<file path="src/rtl/button_pkg.sv">
`default_nettype none
// ============================================================================
// Module      : button_pkg
// Description : Shared types and default timing constants for the push-button
//               conditioning block (12 MHz system clock).
// Revision    : 1.0 - initial release
// ============================================================================
package button_pkg;

  // System clock frequency the default timings are derived from.
  localparam int CLK_HZ        = 12_000_000;

  // Default timings: 10 ms debounce, 1 s long press, 200 ms auto-repeat.
  localparam int DEBOUNCE_10MS = CLK_HZ / 100;
  localparam int LONG_1S       = CLK_HZ;
  localparam int REPEAT_200MS  = CLK_HZ / 5;

  // Per-channel press state.
  typedef enum logic [1:0] {
    IDLE    = 2'd0,
    PRESSED = 2'd1,
    HELD    = 2'd2
  } btn_state_t;

  // Width of a counter that must hold values 0 .. n-1 (never narrower than 1).
  function automatic int cnt_width(input int n);
    return (n > 1) ? $clog2(n) : 1;
  endfunction

endpackage : button_pkg
`default_nettype wire

</file>
<file path="src/rtl/button_channel.sv">
`default_nettype none
// ============================================================================
// Module      : button_channel
// Description : One push-button channel: two-flop synchroniser, debounce
//               counter, press/release/long-press state machine and, when
//               BUTTON_AUTOREPEAT_EN is defined, auto-repeat of the press
//               event while the button is held.
// Revision    : 1.0 - initial release
// ============================================================================
module button_channel
  import button_pkg::*;
#(
  parameter int DEBOUNCE_CYCLES   = DEBOUNCE_10MS,
  parameter int LONG_PRESS_CYCLES = LONG_1S,
`ifdef BUTTON_AUTOREPEAT_EN
  parameter int REPEAT_CYCLES     = REPEAT_200MS,
`endif
  parameter bit ACTIVE_LOW        = 1'b0
) (
  input  logic clk,
  input  logic rst_n,
  input  logic i_btn,
  output logic o_level,
  output logic o_press,
  output logic o_release,
  output logic o_long
);

  localparam int DW = cnt_width(DEBOUNCE_CYCLES);
  localparam int LW = cnt_width(LONG_PRESS_CYCLES);
  localparam logic [DW-1:0] DB_LAST = DW'(DEBOUNCE_CYCLES - 1);
  localparam logic [LW-1:0] LP_LAST = LW'(LONG_PRESS_CYCLES - 1);

  logic          r_sync1;
  logic          r_sync2;
  logic          r_level;
  logic [DW-1:0] r_dcnt;
  logic [LW-1:0] r_lcnt;
  btn_state_t    r_state;
  btn_state_t    w_state_nxt;
  logic          r_press;
  logic          r_release;
  logic          r_long;
  logic          w_norm;
  logic          w_accept;
  logic          w_rise;
  logic          w_fall;
  logic          w_repeat;
  logic          w_press_nxt;
  logic          w_release_nxt;
  logic          w_long_nxt;

  // Synchroniser resets to the idle pad level so no spurious press follows reset.
  always_ff @(posedge clk or negedge rst_n) begin
    if (!rst_n) begin
      r_sync1 <= ACTIVE_LOW;
      r_sync2 <= ACTIVE_LOW;
    end else begin
      r_sync1 <= i_btn;
      r_sync2 <= r_sync1;
    end
  end

  // Normalised level (1 = pressed) and the debounced edge that is about to be taken.
  assign w_norm   = r_sync2 ^ ACTIVE_LOW;
  assign w_accept = (w_norm != r_level) && (r_dcnt == DB_LAST);
  assign w_rise   = w_accept &  w_norm;
  assign w_fall   = w_accept & ~w_norm;

  // Debounce: a new level is accepted only after it has been stable for the full window.
  always_ff @(posedge clk or negedge rst_n) begin
    if (!rst_n) begin
      r_dcnt  <= '0;
      r_level <= 1'b0;
    end else if (w_norm == r_level) begin
      r_dcnt  <= '0;
    end else if (r_dcnt == DB_LAST) begin
      r_level <= w_norm;
      r_dcnt  <= '0;
    end else begin
      r_dcnt  <= r_dcnt + 1'b1;
    end
  end

  // State register.
  always_ff @(posedge clk or negedge rst_n) begin
    if (!rst_n) begin
      r_state <= IDLE;
    end else begin
      r_state <= w_state_nxt;
    end
  end

  // Next-state logic; a release always wins over a long press reached in the same cycle.
  always_comb begin
    w_state_nxt = r_state;
    case (r_state)
      IDLE: begin
        if (w_rise) begin
          w_state_nxt = PRESSED;
        end
      end
      PRESSED: begin
        if (w_fall) begin
          w_state_nxt = IDLE;
        end else if (r_lcnt == LP_LAST) begin
          w_state_nxt = HELD;
        end
      end
      HELD: begin
        if (w_fall) begin
          w_state_nxt = IDLE;
        end
      end
      default: begin
        w_state_nxt = IDLE;
      end
    endcase
  end

  // Long-press counter: cleared while idle, runs in PRESSED, frozen at its limit in HELD.
  always_ff @(posedge clk or negedge rst_n) begin
    if (!rst_n) begin
      r_lcnt <= '0;
    end else if (r_state == IDLE) begin
      r_lcnt <= '0;
    end else if ((r_state == PRESSED) && !w_fall && (r_lcnt != LP_LAST)) begin
      r_lcnt <= r_lcnt + 1'b1;
    end
  end

`ifdef BUTTON_AUTOREPEAT_EN
  localparam int RW = cnt_width(REPEAT_CYCLES);
  localparam logic [RW-1:0] RP_LAST = RW'(REPEAT_CYCLES - 1);

  logic [RW-1:0] r_rcnt;

  assign w_repeat = (r_state == HELD) && !w_fall && (r_rcnt == RP_LAST);

  // Repeat counter: zero outside HELD (so it starts fresh on entry), restarts after each repeat.
  always_ff @(posedge clk or negedge rst_n) begin
    if (!rst_n) begin
      r_rcnt <= '0;
    end else if ((r_state != HELD) || w_fall || (r_rcnt == RP_LAST)) begin
      r_rcnt <= '0;
    end else begin
      r_rcnt <= r_rcnt + 1'b1;
    end
  end
`else
  assign w_repeat = 1'b0;
`endif

  // Output decode: next value of each event pulse.
  always_comb begin
    w_press_nxt   = ((r_state == IDLE) && w_rise) || w_repeat;
    w_release_nxt = (r_state != IDLE) && w_fall;
    w_long_nxt    = (r_state == PRESSED) && !w_fall && (r_lcnt == LP_LAST);
  end

  // Event pulses are registered so they line up with the debounced level update.
  always_ff @(posedge clk or negedge rst_n) begin
    if (!rst_n) begin
      r_press   <= 1'b0;
      r_release <= 1'b0;
      r_long    <= 1'b0;
    end else begin
      r_press   <= w_press_nxt;
      r_release <= w_release_nxt;
      r_long    <= w_long_nxt;
    end
  end

  assign o_level   = r_level;
  assign o_press   = r_press;
  assign o_release = r_release;
  assign o_long    = r_long;

endmodule : button_channel
`default_nettype wire

</file>
<file path="src/rtl/button_input.sv">
`default_nettype none
// ============================================================================
// Module      : button_input
// Description : Conditions NUM_BTN raw push-button pads into a debounced
//               level plus one-cycle press, release and long-press events.
//               Optional macro BUTTON_AUTOREPEAT_EN repeats the press event
//               every REPEAT_CYCLES while a button is held past long press.
// Revision    : 1.0 - initial release
// ============================================================================
module button_input
  import button_pkg::*;
#(
  parameter int                 NUM_BTN           = 3,
  parameter logic [NUM_BTN-1:0] BTN_ACTIVE_LOW    = '0,
  parameter int                 DEBOUNCE_CYCLES   = DEBOUNCE_10MS,
  parameter int                 LONG_PRESS_CYCLES = LONG_1S,
  parameter int                 REPEAT_CYCLES     = REPEAT_200MS
) (
  input  logic               CLK,
  input  logic               RST_N,
  input  logic [NUM_BTN-1:0] BTN_IN,
  output logic [NUM_BTN-1:0] BTN_LEVEL,
  output logic [NUM_BTN-1:0] BTN_PRESS,
  output logic [NUM_BTN-1:0] BTN_RELEASE,
  output logic [NUM_BTN-1:0] BTN_LONG
);

  // Reject timing configurations the channel counters cannot honour.
  if (DEBOUNCE_CYCLES < 2) begin : g_bad_debounce
    $error("button_input: DEBOUNCE_CYCLES must be at least 2");
  end
  if (LONG_PRESS_CYCLES <= DEBOUNCE_CYCLES) begin : g_bad_long
    $error("button_input: LONG_PRESS_CYCLES must exceed DEBOUNCE_CYCLES");
  end
  if (REPEAT_CYCLES < 1) begin : g_bad_repeat
    $error("button_input: REPEAT_CYCLES must be at least 1");
  end

  for (genvar i = 0; i < NUM_BTN; i++) begin : g_chan
    button_channel #(
      .DEBOUNCE_CYCLES   (DEBOUNCE_CYCLES),
      .LONG_PRESS_CYCLES (LONG_PRESS_CYCLES),
`ifdef BUTTON_AUTOREPEAT_EN
      .REPEAT_CYCLES     (REPEAT_CYCLES),
`endif
      .ACTIVE_LOW        (BTN_ACTIVE_LOW[i])
    ) u_chan (
      .clk       (CLK),
      .rst_n     (RST_N),
      .i_btn     (BTN_IN[i]),
      .o_level   (BTN_LEVEL[i]),
      .o_press   (BTN_PRESS[i]),
      .o_release (BTN_RELEASE[i]),
      .o_long    (BTN_LONG[i])
    );
  end

endmodule : button_input
`default_nettype wire

</file>
<file path="config.mk">
export PLATFORM = ihp-sg13g2
export DESIGN_NAME = button_input
export DESIGN_NICKNAME = d
export VERILOG_FILES = /design/src/rtl/button_pkg.sv /design/src/rtl/button_channel.sv /design/src/rtl/button_input.sv
export SDC_FILE = /design/constraint.sdc
export NUM_CORES = 1
export LEC_CHECK = 0
export BUFFER_PORTS_ARGS = -buffer_cell sg13g2_buf_2
export CAP_MARGIN = 0
export CORE_MARGIN = 22
export CORE_UTILIZATION = 35
export CTS_CLUSTER_DIAMETER = 150
export DETAILED_ROUTE_END_ITERATION = 16
export SYNTH_ARGS = -nofsm -noshare
export SYNTH_HDL_FRONTEND = slang
export SYNTH_HIERARCHICAL = 1
export SYNTH_SLANG_ARGS = --single-unit
</file>
<file path="constraint.sdc">
create_clock -name CLK -period 1.69 [get_ports CLK]
set_clock_uncertainty 0.2 [all_clocks]
set_input_delay 0.169 -clock CLK [delete_from_list [all_inputs] [get_ports CLK]]
set_output_delay 0.169 -clock CLK [all_outputs]
set_load 0.01 [all_outputs]
</file>
### After elaboration in Yosys (flattened, before gate mapping)

Index checks and enable logic that the tools add are counted.
Widths: inputs -> output; s select.

* register bits after elaboration: 147
* bits in latches: 0
* bits in writable memories: 0
* bits in read-only memories: 0
* output and inout port bits: 12
* memories kept: 0

* $add $sub $neg: 6
* $mul: 0
* divide/modulo/power cells: 0
* $lt $le $gt $ge: 0
* equality and inequality tests: 30
* shift operators: 0
* mux-type cells: 27
* bitwise gates (word level): 12
* reduce and logical (&&, ||, !) cells: 36

Operators with widths (number)
* $mux 24: 6
* $mux 17: 6
* $add 24x1->24 const B: 3
* $eq 24x24->1 const B: 3
* $ne 24x24->1 const B: 3
* $add 17x1->17 const B: 3
* $eq 17x17->1 const B: 3
* $mux 2: 12
* $logic_and 1x1->1: 18
* $pmux 2 s3: 3
* $ne 2x1->1 const B: 6
* $reduce_bool 2->1: 6
* $ne 3x1->1 const B: 3
* $reduce_and 3->1: 3
* $and 1x1->1: 6
* $eq 2x1->1 const B: 3
* $eq 2x2->1 const B: 3
* $logic_not 2->1: 3
* $not 1->1: 6
* $reduce_and 2->1: 3
* $eq 1x1->1: 3
* $logic_not 1->1: 3
* $ne 1x1->1: 3

### Logic depth before layout (Yosys ltp)

* word-level depth: 8
* depth in mapped cells: 8
* mapped depth without buffers: 6

### Hierarchy

Netlist, hierarchy kept.

Modules (own cells, without submodules)
* button_channel: times used 3, cells each 251, area an instance 4376.3 um^2

### Worst setup path before layout

Ideal clock, no wire load.

* path type: register to register
* from: reg g_chan[0].u_chan.r_lcnt[2]
* to: reg g_chan[0].u_chan.r_lcnt[23]
* setup time: 126 ps
* arrival time: 1187 ps
* data required time: 1364 ps
* setup slack: 177 ps
* stages on the path, launching flop included: 7
* buffers on the path: 0
* cell sequence: dfrbpq_1 > nand4_1 > or4_1 > nor3_2 > nand4_1 > or3_1 > a21oi_1

* longest elaborated chain between the ends: 3
* elaborated cells on any way between the ends: 6
* classes of those cells: add/sub: 1; eq/ne: 1; mux: 2; reduce/logical: 2

RTL lines
* start: declaration: line button_channel.sv:38 `logic [LW-1:0] r_lcnt;`
* start signal: assignment: line button_channel.sv:128 `r_lcnt <= r_lcnt + 1'b1;`
* $add 24x1->24 / $ne 24x24->1 (equally long branches): line button_channel.sv:128, button_channel.sv:127
* $mux 24 / $logic_and 1x1->1 (equally long branches): line button_channel.sv:127 `end else if ((r_state == PRESSED) && !w_fall && (r_lcnt != LP_LAST)) begin`
* $mux 24 / $reduce_bool 2->1 (equally long branches)

Parallel ways exist; a longest one is shown, timed or not. The select of a mux whose other input is x is not followed.
A chain may end at the register's enable or synchronous reset.

### Worst setup path in the final report

* from: reg g_chan[2].u_chan.r_lcnt[0]
* to: reg g_chan[2].u_chan.r_lcnt[23]

* longest elaborated chain between the ends: 3
* elaborated cells on any way between the ends: 6
* classes of those cells: add/sub: 1; eq/ne: 1; mux: 2; reduce/logical: 2

RTL lines (line)
* start: declaration: button_channel.sv:38
* start signal: assignment: button_channel.sv:128
* $add 24x1->24 / $ne 24x24->1 (equally long branches): button_channel.sv:128, button_channel.sv:127
* $mux 24 / $logic_and 1x1->1 (equally long branches): button_channel.sv:127
* $mux 24 / $reduce_bool 2->1 (equally long branches)

Parallel ways exist; a longest one is shown, timed or not. The select of a mux whose other input is x is not followed.

==> flow_summary.ini <==
[route]
drc = 0
vias = 5546
totalWireLength_um = 19700
drt_iter0_drc = 272
dr.pass1.iters = 4
ant_nets = 0
wl_per_cell_um = 21.8
viasPerCell = 6.14

[sta]
min_period_ns = 1.60
tightest_slew_ns = 0.347
slew_headroom_pct = 86.2
final-setup-viol-count = 0
holdWs_ns = 0.0000671
post-route-period-util_pct = 94.6
fanout_violations = 1
tns_ns = 0
finalMaxSlewViolations = 0
fmax_mhz = 625
rsz0062_at_grt = true
hold_viol = 0
fin_ws_ns = 0.0907

[finish]
n_antenna_cell = 0
layout_top_registers = g_chan.u_chan/r_lcnt: 72 flops, g_chan.u_chan/r_dcnt: 51 flops, g_chan.u_chan/r_state: 6 flops
top_register = g_chan.u_chan/r_lcnt
final_cell_count_no_fill = 903
fill_cells = 2257
fin_nets = 897
final_core_util_pct = 41.6
area_growth_pct = 18.0
drive_above_1_share_pct = 10.4
finish.instance_area_mm2 = 0.0155
largest_register_ffs = 72

[clocking]
cts_tree = done
clk_pin_slew_ns = 0.03
htreeDepth = 5
cts_inserted_buffers = 49
cts-root-buf = buf_8
cts.sinks = 147
clk_latency_ns = 0.37
cts_buffer_depth = 3

[die]
coreArea_mm2 = 0.0373
die_area_mm2 = 0.0565
die_w_um = 238
die_y_um = 238
initial_core_util_pct = 35.2
taps = 0
fp-row-count = 51
ioPinCount = 17

[run_status]
outcome = finished with violations
failed_checks = fanout limit

[setup_path]
worstPathArrival_ns = 1.64
rr_endpoint = g_chan[2].u_chan/r_lcnt[23]
startpoint_type = flip-flop
reg2reg_slack_ns = 0.09
required_ns = 1.73
endpoint_kind = flip-flop
cp_max_fo = 6
r2r_cells = 6
path_class = flip-flop to flip-flop
rr_startpoint = g_chan[2].u_chan/r_lcnt[0]

[synthesis]
synth-seq-area-share_pct = 54.9
synth_top_area_share_pct = 54.9
ys.warnings.count = 6
synth_fp_nets = 758
synth_area_per_cell_um2 = 17.4
synth.most_common_cell = dfrbpq_1
syn_inst = 753
ys_types = 26
synth-main-ff-cell = dfrbpq_1
synth_seq_cells = 147
netlist_top_cells_count = 147 x dfrbpq_1, 129 x nor2_1, 69 x nand4_1
syn_area_mm2 = 0.0131
synthTopCellsByArea = dfrbpq_1 55%, nor2_1 7.1%, xor2_1 6.0%
yosys.area.top_type = dfrbpq_1

[grt]
grt_pass1_wl_um = 33400
grt_max_degree = 17
grt_overflow = 0
antenna_found_initial = 0
grt_use_total_pct = 4.79
grt_pass1_vias = 5713

[pwr]
finalPower_mw = 8.90
leakagePower_nw = 1440
power_density_mw_per_mm2 = 574
ir_drop_uv = 7870

[place]
place_ws_ns = 0.0942
hpwl_um = 14000
io_buffers = 16
gp_congestion = 0.473
place_area_mm2 = 0.0138
dp_cells = 832

[hold_path]
min_path_cells = 0
holdCritStartpoint = g_chan[1].u_chan/r_sync1
min_path_type = flip-flop to flip-flop
hold_end = g_chan[1].u_chan/r_sync2

[job]
cap_viol_max_count = 0
==> cell type report <==
class	instances	area, um^2	share of cell area, %
Multi-Input combinational cell	549	5560	35.9
Clock buffer	49	1500	9.71
Sequential cell	147	7200	46.5
Inverter	30	163	1.05
Timing Repair Buffer	115	1000	6.45
Clock inverter	13	70.8	0.457
==> where the power goes <==
group	total (mW)	internal [mW]	switching [mW]
sequential	4.75	4.73	0.0150
clock	4.04	2.83	1.22
combinational	0.106	0.0383	0.0675
total	8.90	7.60	1.30
==> kinds of logic (layout without fill, tap and decap cells) <==
kind of cell	count (synthesis)	after routing	share of synthesized area, %
and+or+nand+nor	408	408	28.5
DFF	147	147	54.9
xor gates and xnor gates	96	96	10.6
buffers and inverters	57	207	2.90
AOI/OAI and AO/OA	45	45	3.11
==> worst max path at each step <==
stage                                           start                     endpoint  slack [ns]  cells after the start
after detailed placement   g_chan[2].u_chan/r_lcnt[2]  g_chan[2].u_chan/r_lcnt[23]        0.09                      6
after global routing       g_chan[2].u_chan/r_lcnt[2]  g_chan[2].u_chan/r_lcnt[23]       -0.02                      6
after CTS                 g_chan[0].u_chan/r_dcnt[11]  g_chan[0].u_chan/r_lcnt[10]        0.09                      8
final                      g_chan[2].u_chan/r_lcnt[0]  g_chan[2].u_chan/r_lcnt[23]        0.09                      6
after global placement    g_chan[0].u_chan/r_dcnt[11]  g_chan[0].u_chan/r_lcnt[12]        0.14                      8
after floorplan            g_chan[0].u_chan/r_lcnt[2]  g_chan[0].u_chan/r_lcnt[23]        0.18                      6
==> routing by layer <==
| layer | up-vias | track usage, % | routed length [um] |
|---|---|---|---|
| Metal5 | - | 0 | 0 |
| Metal4 | 0 | 0 | 141 |
| Metal3 | 36 | 7.76 | 8830 |
| Metal2 | 2525 | 11.8 | 10700 |
| Metal1 | 2985 | - | - |
==> critical path, stage by stage (launching register included) <==
cell and delay (ns):
dfrbpq_1 0.22, nand4_1 0.15, or4_1 0.27, nor3_2 0.15, nand4_1 0.22, or3_1 0.18
a21oi_1 0.08
==> layout by cell type, fill, tap and decap left out <==
cell type        n
dfrbpq_1       147
nor2_1         129
buf_1           74
nand4_1         69
xor2_1          54
nand2_1         48
inv_1           43
xnor2_1         42
nand3_1         42
buf_8           34
buf_2           28
o21ai_1         27
and2_1          24
a21oi_1         18
buf_16          16
nand2b_1        15
nor4_1          14
or3_1           12
nor3_1           9
and3_1           9
nand3b_1         9
or2_1            6
nor2b_1          6
dlygate4sd3_1    6
buf_4            6
nor4_2           4
nor2b_2          3
or4_1            3
nor3_2           3
and4_1           3
==> repair_timing <==
action,in CTS,in global routing
hold buffers,6,0
setup endpoints to repair,0,29
gates resized for setup,0,4
setup buffers,0,3
hold endpoints to repair,11,0
Note: power is estimated with default switching activity, not from simulation.
